$ cat src/rtl/sync_fifo_ctrl.sv
// Synchronous FIFO controller driving an external RAM with a combinational read port.
// Pops register the RAM read word into rd_data; all flags derive from the registered count.
module sync_fifo_ctrl #(
    parameter int WIDTH     = 8,
    parameter int DEPTH_LOG = 8,
    parameter int AFULL_TH  = (1 << DEPTH_LOG) - 4
) (
    input  logic                 clk,
    input  logic                 rst,
    input  logic                 wr_req,
    input  logic [WIDTH-1:0]     wr_data,
    output logic                 full,
    output logic                 almost_full,
    input  logic                 rd_req,
    output logic [WIDTH-1:0]     rd_data,
    output logic                 rd_valid,
    output logic                 empty,
    output logic [DEPTH_LOG:0]   count,
    output logic                 overflow,
    output logic                 underflow,
    output logic                 ram_write_req,
    output logic [DEPTH_LOG-1:0] ram_write_addr,
    output logic [WIDTH-1:0]     ram_write_data,
    output logic [DEPTH_LOG-1:0] ram_read_addr,
    input  logic [WIDTH-1:0]     ram_read_data
);
    localparam int DEPTH = 1 << DEPTH_LOG;

    logic [DEPTH_LOG:0] wptr, rptr;
    logic               push_ok, pop_ok;

    assign full        = (count == (DEPTH_LOG+1)'(DEPTH));
    assign empty       = (count == '0);
    assign almost_full = (int'(count) >= AFULL_TH);

    // Both requests are judged against the pre-edge flags, so no full/empty bypass.
    assign push_ok = wr_req && !full  && !rst;
    assign pop_ok  = rd_req && !empty && !rst;

    assign ram_write_req  = push_ok;
    assign ram_write_addr = wptr[DEPTH_LOG-1:0];
    assign ram_write_data = wr_data;
    assign ram_read_addr  = rptr[DEPTH_LOG-1:0];

    always_ff @(posedge clk) begin
        if (rst) begin
            wptr      <= '0;
            rptr      <= '0;
            count     <= '0;
            rd_data   <= '0;
            rd_valid  <= 1'b0;
            overflow  <= 1'b0;
            underflow <= 1'b0;
        end else begin
            overflow  <= wr_req && full;
            underflow <= rd_req && empty;
            rd_valid  <= pop_ok;
            if (push_ok)
                wptr <= wptr + (DEPTH_LOG+1)'(1);
            if (pop_ok) begin
                rptr    <= rptr + (DEPTH_LOG+1)'(1);
                rd_data <= ram_read_data;
            end
            case ({push_ok, pop_ok})
                2'b10:   count <= count + (DEPTH_LOG+1)'(1);
                2'b01:   count <= count - (DEPTH_LOG+1)'(1);
                default: count <= count;
            endcase
        end
    end
endmodule

$ cat config.mk
export PLATFORM = asap7
export DESIGN_NAME = sync_fifo_ctrl
export DESIGN_NICKNAME = d
export VERILOG_FILES = /design/src/rtl/sync_fifo_ctrl.sv
export SDC_FILE = /design/constraint.sdc
export NUM_CORES = 1
export LEC_CHECK = 0
export ABC_AREA = 1
export ABC_CLOCK_PERIOD_IN_PS = 330
export BUFFER_PORTS_ARGS = -buffer_cell BUFx4_ASAP7_75t_R
export CAP_MARGIN = 20
export CORE_MARGIN = 1
export CORE_UTILIZATION = 48
export CORNER = TC
export DETAILED_ROUTE_END_ITERATION = 10
export GPL_TIMING_DRIVEN = 0
export PLACE_DENSITY = 0.85
export SYNTH_ARGS = -nofsm -noshare
export SYNTH_HDL_FRONTEND = slang
export SYNTH_SLANG_ARGS = --single-unit
$ cat constraint.sdc
# times in ps, capacitances in fF
create_clock -name clk -period 330 [get_ports clk]
set_input_delay 16.5 -clock clk [delete_from_list [all_inputs] [get_ports clk]]
set_output_delay 16.5 -clock clk [all_outputs]
set_load 1 [all_outputs]
==> results of run 1 <==
==> flip-flops by register name, summed over array words and instances (netlist names) <==
signal,flops
count,9
overflow,1
rd_valid,1
wptr,8
underflow,1
rptr,8
rd_data,8
==> timing repair <==
item,CTS,global route
setup endpoints to repair,16,11
gates cloned,1,0
hold buffers,11,0
pin swaps,19,19
endpoints found under the hold margin,17,0
setup buffers,32,16
resized for setup,8,5
==> worst max path at each step <==
stage                          end  slack, ps  startpoint
after floorplan           count[8]        -37    count[3]
after global placement    count[8]        -60    count[3]
after detailed placement  count[8]        -61    count[3]
after CTS                 count[8]        -16    count[5]
after global routing      count[8]        -27    count[3]
final                     count[6]        -18    count[4]
==> synth_stat cells (all sizes together) <==
master	n	share of area
DFFHQN	36	0.34
FA	1	0.0066
INV	47	0.070
OA21	10	0.033
AND4	1	0.0033
NAND3	2	0.010
NOR3	4	0.021
OAI21	7	0.026
NOR2	27	0.084
NAND2	25	0.078
XOR2	13	0.067
BUF	15	0.045
AOI22	1	0.0047
AO21	20	0.056
AND3	23	0.065
AND2	9	0.027
OR3	4	0.011
AOI21	14	0.053
==> layout by cell type, fill, tap and decap left out, types with 2 or more instances in the layout <==
master	Yosys	layout
BUFx4	0	58
BUFx3	2	50
INVx1	43	43
DFFHQNx1	36	34
BUFx2	11	26
AND3x1	23	22
NOR2x1	23	21
AO21x1	20	20
NAND2x1	21	17
AOI21x1	14	14
XOR2x2	13	13
OA21x2	10	10
NAND2x2	4	8
OAI21x1	7	7
NOR2x2	4	6
AND2x2	8	6
OR3x1	4	4
NOR3x1	4	4
AND2x4	1	3
BUFx6f	1	3
INVx2	3	2
NAND3x1	2	2
BUFx4f	0	2
DFFHQNx2	0	2
==> worst register-to-register path, delay by kind of cell, from the launching register on <==
family / cells / stage delay, ps
AO/OA/AOI/OAI: 3 / 53
XOR/XNOR: 2 / 67
buffers and inverters: 2 / 47
flip-flops: 1 / 68
AND/OR/NAND/NOR: 5 / 101
==> routing by layer <==
metal / global-route usage / share of wire
M6: 0 / 0
M2: 0.163 / 0.33
M7: 0 / 0
M4: 0.0327 / 0.097
M3: 0.194 / 0.52
M5: 0.0298 / 0.054
==> metrics by stage <==
stage / hold slack (ps) / TNS [ps] / util / worst slack [ps] / total power (W)
2_1_floorplan: 24.7 / -145 / - / -37.3 / 0.000277
3_3_place_gp: 31.8 / -416 / 0.620 / -60.1 / 0.000314
3_5_place_dp: 32.2 / -440 / 0.620 / -61.2 / 0.000316
4_1_cts: 4.18 / -44.6 / 0.694 / -16.1 / 0.000410
5_1_grt: 3.31 / -149 / 0.720 / -27.0 / 0.000434
6_report: 4.11 / -76.9 / 0.720 / -18.4 / 0.000423
==> power by group through the flow <==
stage	combinational (W)	clock, W	sequential (W)
final	0.000201	0.0000690	0.000153
after global routing	0.000209	0.0000719	0.000154
after CTS	0.000188	0.0000692	0.000153
after detailed placement	0.000154	0	0.000162
after global placement	0.000152	0	0.000162
after floorplan	0.000116	0	0.000161
==> final cells by class <==
class / instances / area share
inverter: 47 / 0.0482
clock buffer: 7 / 0.0133
sequential: 36 / 0.234
multi-input combinational: 161 / 0.389
buffer: 15 / 0.0311
timing repair buffer: 118 / 0.247
tap: 58 / 0.0376
==> cells by family (layout without fill, tap and decap cells) <==
kind of cell | after synthesis | in the layout | share of synthesized area
fa+ha+maj | 1 | 1 | 0.00659
buf+inv | 62 | 187 | 0.114
flops | 36 | 36 | 0.339
compound gates | 52 | 52 | 0.173
simple gates | 95 | 95 | 0.300
xor+xnor | 13 | 13 | 0.0673
==> impl_metrics.json, run 1 <==
{
  "grt-ovfl-total": 0,
  "gp_congestion": 0.541,
  "clk_path_buf_depth": 2,
  "fillers": 291,
  "r2r-end": "count[6]",
  "failed_checks": "negative setup slack",
  "ys_ff_latch": 36,
  "drt-total-wl_um": 704,
  "crit_arrival_ps": 389,
  "power_density_nw_per_um2": 9400,
  "cts_tree": "done",
  "seq_area_um2": 10.5,
  "place_inst": 375,
  "drc": 0,
  "cp_top_family": "simple AND/OR/NAND/NOR gates",
  "num_antenna_cells": 0,
  "ys_types": 26,
  "p_leak_nw": 47.4,
  "syn-cell-area_um2": 31.0,
  "path_cells": "NAND2x2, NOR2x2, AND2x4, AOI21x1, NAND2x2, BUFx6f, XOR2x2, BUFx3, NOR2x1, AOI22x1, XOR2x2, AOI21x1",
  "power_switching_w": 0.000143,
  "max_freq_mhz": 2870,
  "wire_per_inst_um": 1.59,
  "timing.final.crit_share": 1.06,
  "relSlewSlack": 0.820,
  "design_area_um2": 45.0,
  "ios": 68,
  "wl_m4_um": 68,
  "clock-sinks": 36,
  "initial_core_util": 0.495,
  "clock-skew-final_ps": 5.23,
  "area_growth_pct": 45.4,
  "crit_cells": 12,
  "period_minus_slack_ps": 348,
  "seq_area_frac_synth": 0.339,
  "grt_pass1_wl_um": 1130,
  "critPathKind": "reg -> reg",
  "required_ps": 371,
  "critPathMaxFanout": 5,
  "end_kind": "register",
  "layoutNonFillerInstCount": 442,
  "reg2reg_slack_ps": -18,
  "hold_viol": 0,
  "setup_viol": 7,
  "status": "complete, but fails checks",
  "crit_buf_inv": 2,
  "dr.pass1.iters": 2,
  "num_rows": 29,
  "ant_nets": 0,
  "grt_max_degree": 11,
  "die_h_um": 10.0,
  "hold_end": "rd_data[4]",
  "worst_pin_slew_ps": 57.7,
  "drv_slew": 0,
  "ys_warn_count": 1,
  "final_net_count": 405,
  "htreeDepth": 2,
  "max_cap_viol_count": 0,
  "insertion_delay_ps": 53,
  "min_path_cells": 3,
  "syn_nets": 280,
  "num_vias": 2602,
  "cts.clk_slew.worst_paths_ps": 35,
  "viasPerCell": 5.89,
  "hpwlAfterDp_um": 464,
  "critical_path.reg2reg.startpoint": "count[4]",
  "start_kind": "register",
  "dieArea_um2": 101,
  "pwr-share-seq": 0.363,
  "drive_above_1_share": 0.503,
  "port_buffers": 58,
  "rsz0062_at_grt": "yes",
  "coreArea_um2": 62.6,
  "p_comb_frac": 0.474,
  "max_stage_delay_ps": 68,
  "globalRouteTotalUtil": 0.0870,
  "ir_drop_mv": 2.60,
  "first_iter_violations": 14,
  "wl_m3_um": 366,
  "p_sw_frac": 0.337,
  "hold_class": "in -> reg",
  "numCtsBuffers": 5,
  "multi_input_area_um2": 17.5,
  "avgSynthCellArea_um2": 0.120,
  "place_area_um2": 38.8,
  "synthCells": 259,
  "cts_root_buffer": "BUFx2",
  "hp-start": "ram_read_data[4]",
  "grt_pass1_vias": 2630,
  "p_clk_frac": 0.163,
  "layout_setup_ws_ps": -18.4,
  "m2_length_um": 231,
  "reg2regPathDepth": 12,
  "crit_slowest_cell": "DFFHQNx1",
  "die_w_um": 10.0,
  "internal_power_w": 0.000281
}
No activity file was read; power rests on OpenSTA's default activity.
==> run 2: changes to the inputs <==
--- a/config.mk
+++ b/config.mk
@@ -15,6 +15,7 @@
 export DETAILED_ROUTE_END_ITERATION = 10
 export GPL_TIMING_DRIVEN = 0
 export PLACE_DENSITY = 0.85
+export SETUP_SLACK_MARGIN = 5.0
 export SYNTH_ARGS = -nofsm -noshare
 export SYNTH_HDL_FRONTEND = slang
 export SYNTH_SLANG_ARGS = --single-unit
==> impl_metrics.json, run 2 (synthesis gave the netlist of run 1 again) <==
{
  "status": "complete, but fails checks",
  "failed_checks": "negative setup slack",
  "dieArea_um2": 101,
  "end_kind": "register",
  "relSlewSlack": 0.837,
  "final_cell_mix": "58 x BUFx4, 48 x BUFx3, 43 x INVx1",
  "max_stage_delay_ps": 72,
  "p_comb_frac": 0.478,
  "power_density_nw_per_um2": 9380,
  "viasPerCell": 5.90,
  "critPathKind": "reg -> reg",
  "insertion_delay_ps": 52,
  "pwr-share-seq": 0.361,
  "coreArea_um2": 62.6,
  "setup_viol": 5,
  "drt-total-wl_um": 720,
  "max_cap_viol_count": 0,
  "clk_path_buf_depth": 2,
  "rsz0062_at_grt": "yes",
  "die_h_um": 10.0,
  "worst_pin_slew_ps": 52.2,
  "wire_per_inst_um": 1.63,
  "hpwlAfterDp_um": 464,
  "p_leak_nw": 47.8,
  "globalRouteTotalUtil": 0.0872,
  "regMostFlops": "count",
  "ant_nets": 0,
  "grt_max_degree": 11,
  "crit_arrival_ps": 390,
  "fillers": 284,
  "initial_core_util": 0.495,
  "die_w_um": 10.0,
  "grt-ovfl-total": 0,
  "clock-skew-final_ps": 4.85,
  "period_minus_slack_ps": 348,
  "p_clk_frac": 0.161,
  "drv_slew": 0,
  "first_iter_violations": 12,
  "hold_viol": 0,
  "drive_above_1_share": 0.512,
  "cts_tree": "done",
  "grt_pass1_vias": 2628,
  "area_growth_pct": 46.6,
  "required_ps": 371,
  "dr.pass1.iters": 2,
  "timing.final.crit_share": 1.06,
  "cts.clk_slew.worst_paths_ps": 34,
  "num_antenna_cells": 0,
  "p_sw_frac": 0.338,
  "power_switching_w": 0.000144,
  "drc": 0,
  "final_net_count": 406,
  "final.setup.tns_ps": -63.0,
  "layout_commonest_cell": "BUFx4",
  "internal_power_w": 0.000282,
  "layout_setup_ws_ps": -18.3,
  "crit_slowest_cell": "DFFHQNx2",
  "num_rows": 29,
  "grt_pass1_wl_um": 1130,
  "max_freq_mhz": 2870,
  "critPathMaxFanout": 5,
  "largest_reg_flops": 9,
  "numCtsBuffers": 5,
  "hold_class": "in -> reg",
  "num_vias": 2614,
  "ios": 68,
  "path_cells": "NAND2x2, NOR2x2, AND2x4, AOI21x1, NAND2x2, BUFx6f, XOR2x2, NAND2x2, NOR2x1, AOI21x1, OAI21x1, NAND2x1, NOR2x2",
  "cpMostUsedCell": "NAND2x2",
  "ir_drop_mv": 2.63,
  "htreeDepth": 2,
  "start_kind": "register",
  "port_buffers": 58,
  "clock-sinks": 36,
  "cts_root_buffer": "BUFx2",
  "place_ws_ps": -61.2,
  "gp_congestion": 0.541
}
-- run 2: worst max-delay path, delay by kind of cell, from the launching register on --
kind	cells	cell delay, ps
AND/OR/NAND/NOR	8	137
flip-flops	1	72
AO/OA/AOI/OAI	3	60
XOR/XNOR	1	39
buffers and inverters	1	25
-- run 2: layout make-up --
type                            count  area [µm²]  share of cell area
Buffer                             15        1.43              0.0315
Clock buffer                        7       0.598              0.0132
Inverter                           47        2.17              0.0478
Multi-Input combinational cell    161        17.7               0.390
Sequential cell                    36        10.5               0.232
Tap cell                           58        1.69              0.0372
Timing Repair Buffer              119        11.3               0.249
-- run 2: metal layers --
layer  wire [µm]  global-route usage
M7             0                   0
M6             0                   0
M5            39              0.0298
M4            63              0.0327
M3           377               0.194
M2           239               0.164
-- run 2: power by group through the flow --
stage | combinational [W] | clock (W) | sequential (W)
after floorplan | 0.000116 | 0 | 0.000161
after global placement | 0.000152 | 0 | 0.000162
after detailed placement | 0.000154 | 0 | 0.000162
after CTS | 0.000188 | 0.0000692 | 0.000153
after global routing | 0.000211 | 0.0000717 | 0.000154
final | 0.000204 | 0.0000686 | 0.000154
-- run 2: worst paths after layout --
check / start / to / slack, ps / depth (start not counted)
setup / recovery: count[3] / count[8] / -18 / 13
hold / removal: ram_read_data[4] / rd_data[4] / 5 / 3
setup reg to reg: count[3] / count[8] / -18 / 13
hold reg to reg: wptr[7] / wptr[7] / 59 / 1
-- run 2: per-stage QoR --
stage | total power [W] | hold slack, ps | instance area, µm² | utilization | cells
6_report | 0.000426 | 5.19 | 45.4 | 0.726 | 443
5_1_grt | 0.000437 | 3.37 | 45.4 | 0.726 | 443
4_1_cts | 0.000410 | 4.18 | 43.5 | 0.696 | 427
3_5_place_dp | 0.000316 | 32.2 | 38.8 | 0.620 | 375
3_3_place_gp | 0.000314 | 31.8 | 38.8 | 0.620 | 375
2_1_floorplan | 0.000277 | 24.7 | 31.2 | - | 259
-- run 2: what timing repair did --
item | CTS | global route
gates cloned | 1 | 0
hold endpoints to repair | 17 | 0
gates resized for setup | 8 | 10
pin swaps | 19 | 21
endpoints found under the setup margin | 16 | 13
setup buffers | 33 | 16
hold buffers | 11 | 0
==> run 3: changes to the inputs <==
--- a/config.mk
+++ b/config.mk
@@ -7,12 +7,12 @@
 export LEC_CHECK = 0
 export ABC_AREA = 1
 export ABC_CLOCK_PERIOD_IN_PS = 330
-export BUFFER_PORTS_ARGS = -buffer_cell BUFx4_ASAP7_75t_R
 export CAP_MARGIN = 20
 export CORE_MARGIN = 1
-export CORE_UTILIZATION = 48
+export CORE_UTILIZATION = 57
 export CORNER = TC
 export DETAILED_ROUTE_END_ITERATION = 10
+export DONT_BUFFER_PORTS = 1
 export GPL_TIMING_DRIVEN = 0
 export PLACE_DENSITY = 0.85
 export SETUP_SLACK_MARGIN = 5.0
==> impl_metrics.json, run 3 (synthesis gave the netlist of run 1 again) <==
{
  "numCtsBuffers": 5,
  "hpwlAfterDp_um": 431,
  "hold_class": "in -> reg",
  "layout_setup_ws_ps": -46.3,
  "drive_above_1_share": 0.431,
  "hold_viol": 0,
  "drt-total-wl_um": 718,
  "initial_core_util": 0.579,
  "setup_viol": 12,
  "cts_root_buffer": "BUFx2",
  "grt_max_degree": 13,
  "period_minus_slack_ps": 376,
  "num_vias": 2412,
  "final.setup.tns_ps": -217,
  "max_cap_viol_count": 0,
  "gp_congestion": 0.543,
  "failed_checks": "negative setup slack",
  "die_w_um": 9.37,
  "insertion_delay_ps": 55,
  "critical_path.reg2reg.startpoint": "count[3]",
  "regMostFlops": "count",
  "crit_arrival_ps": 421,
  "end_kind": "register",
  "fillers": 244,
  "p_clk_frac": 0.211,
  "area_growth_pct": 28.6,
  "cts_tree": "done",
  "p_comb_frac": 0.429,
  "rsz0062_at_grt": "yes",
  "largest_reg_flops": 9,
  "dr.pass1.iters": 4,
  "max_stage_delay_ps": 74,
  "power_switching_w": 0.000147,
  "p_sw_frac": 0.345,
  "grt_pass1_wl_um": 1040,
  "timing.final.crit_share": 1.14,
  "finish.utilization": 0.744,
  "cts.clk_slew.worst_paths_ps": 39,
  "hp-start": "ram_read_data[4]",
  "die_h_um": 9.37,
  "clk_path_buf_depth": 2,
  "internal_power_w": 0.000279,
  "final_cell_mix": "46 x BUFx2, 43 x INVx1, 34 x DFFHQNx1",
  "power_density_nw_per_um2": 10700,
  "ios": 68,
  "p_leak_nw": 37.4,
  "worst_pin_slew_ps": 70.7,
  "ir_drop_mv": 2.44,
  "status": "complete, but fails checks",
  "critPathLaunch": "count[3]",
  "drv_slew": 0,
  "pwr-share-seq": 0.360,
  "num_antenna_cells": 0,
  "relSlewSlack": 0.779,
  "final_net_count": 354,
  "max_freq_mhz": 2660,
  "grt-ovfl-total": 0,
  "port_buffers": 0,
  "num_rows": 27,
  "path_cells": "NAND2x2, NOR2x2, AND2x4, AOI21x1, NOR2x2, BUFx3, NAND2x1, AOI21x1, AOI21x1, NOR3x1, OAI21x1, NAND2x1, NOR2x2",
  "htreeDepth": 2,
  "required_ps": 375,
  "dieArea_um2": 87.8,
  "critPathKind": "reg -> reg",
  "grt_pass1_vias": 2288,
  "layout_commonest_cell": "BUFx2",
  "ant_nets": 0,
  "crit_slowest_cell": "DFFHQNx2",
  "viasPerCell": 6.22,
  "drc": 0,
  "clock-sinks": 36,
  "clock-skew-final_ps": 6.24,
  "coreArea_um2": 53.5,
  "start_kind": "register",
  "critPathMaxFanout": 5,
  "globalRouteTotalUtil": 0.0952,
  "wire_per_inst_um": 1.85,
  "first_iter_violations": 34
}
==> run 3: cell types whose count changed in the layout (fill, tap and decap cells not counted), sizes merged <==
cell | previous run | this run
BUF | 141 | 89
INV | 47 | 48
==> run 3: critical path, delay by kind of cell, from the launching register on <==
family / cells / cell delay, ps
compound gates: 4 / 100
simple gates: 8 / 160
buf+inv: 1 / 27
flops: 1 / 74
==> run 3: what timing repair did <==
item	CTS	global route
gates resized for setup	6	8
endpoints found under the hold margin	19	1
setup buffers	21	17
pin swaps	25	24
hold buffers	30	1
endpoints found under the setup margin	16	15
==> run 3: worst paths after layout <==
path | end | slack, ps | cells past startpoint
worst max register to register | count[8] | -46 | 13
worst min-delay path | rd_data[4] | 10 | 4
worst max-delay path | count[8] | -46 | 13
worst min register to register | wptr[7] | 57 | 1
==> run 3: routing by layer <==
layer | track usage | wire length [µm] | vias to the layer above
M7 | 0 | 0 | -
M6 | 0 | 0 | 0
M5 | 0.0417 | 48 | 0
M4 | 0.0436 | 85 | 48
M3 | 0.199 | 357 | 177
M2 | 0.180 | 227 | 1239
M1 | - | - | 948
==> run 3: area by class of cell <==
cell class	count	area [µm²]	area share
Inverter	47	2.19	0.0549
Multi-Input combinational cell	161	17.5	0.440
Clock inverter	1	0.102	0.00256
Tap cell	54	1.57	0.0395
Sequential cell	36	10.5	0.264
Buffer	15	1.46	0.0366
Clock buffer	7	0.773	0.0194
Timing Repair Buffer	67	5.70	0.143
==> run 3: stage by stage <==
| stage | cells | worst slack (ps) | total power (W) | instance area, µm² | hold WS [ps] |
|---|---|---|---|---|---|
| 3_3_place_gp | 313 | -60.4 | 0.000287 | 32.7 | 24.8 |
| 3_5_place_dp | 313 | -64.8 | 0.000288 | 32.7 | 25.0 |
| 6_report | 388 | -46.3 | 0.000427 | 39.8 | 9.73 |
| 5_1_grt | 388 | -58.6 | 0.000437 | 39.8 | 7.71 |
| 4_1_cts | 371 | -40.9 | 0.000400 | 37.9 | 0.00787 |
| 2_1_floorplan | 259 | -37.3 | 0.000277 | 31.2 | 24.7 |
==> run 3: power by group through the flow <==
| stage | combinational, W | sequential [W] | clock [W] |
|---|---|---|---|
| after detailed placement | 0.000126 | 0.000162 | 0 |
| after global placement | 0.000125 | 0.000162 | 0 |
| after global routing | 0.000189 | 0.000154 | 0.0000944 |
| final | 0.000183 | 0.000153 | 0.0000901 |
| after floorplan | 0.000116 | 0.000161 | 0 |
| after CTS | 0.000156 | 0.000153 | 0.0000906 |
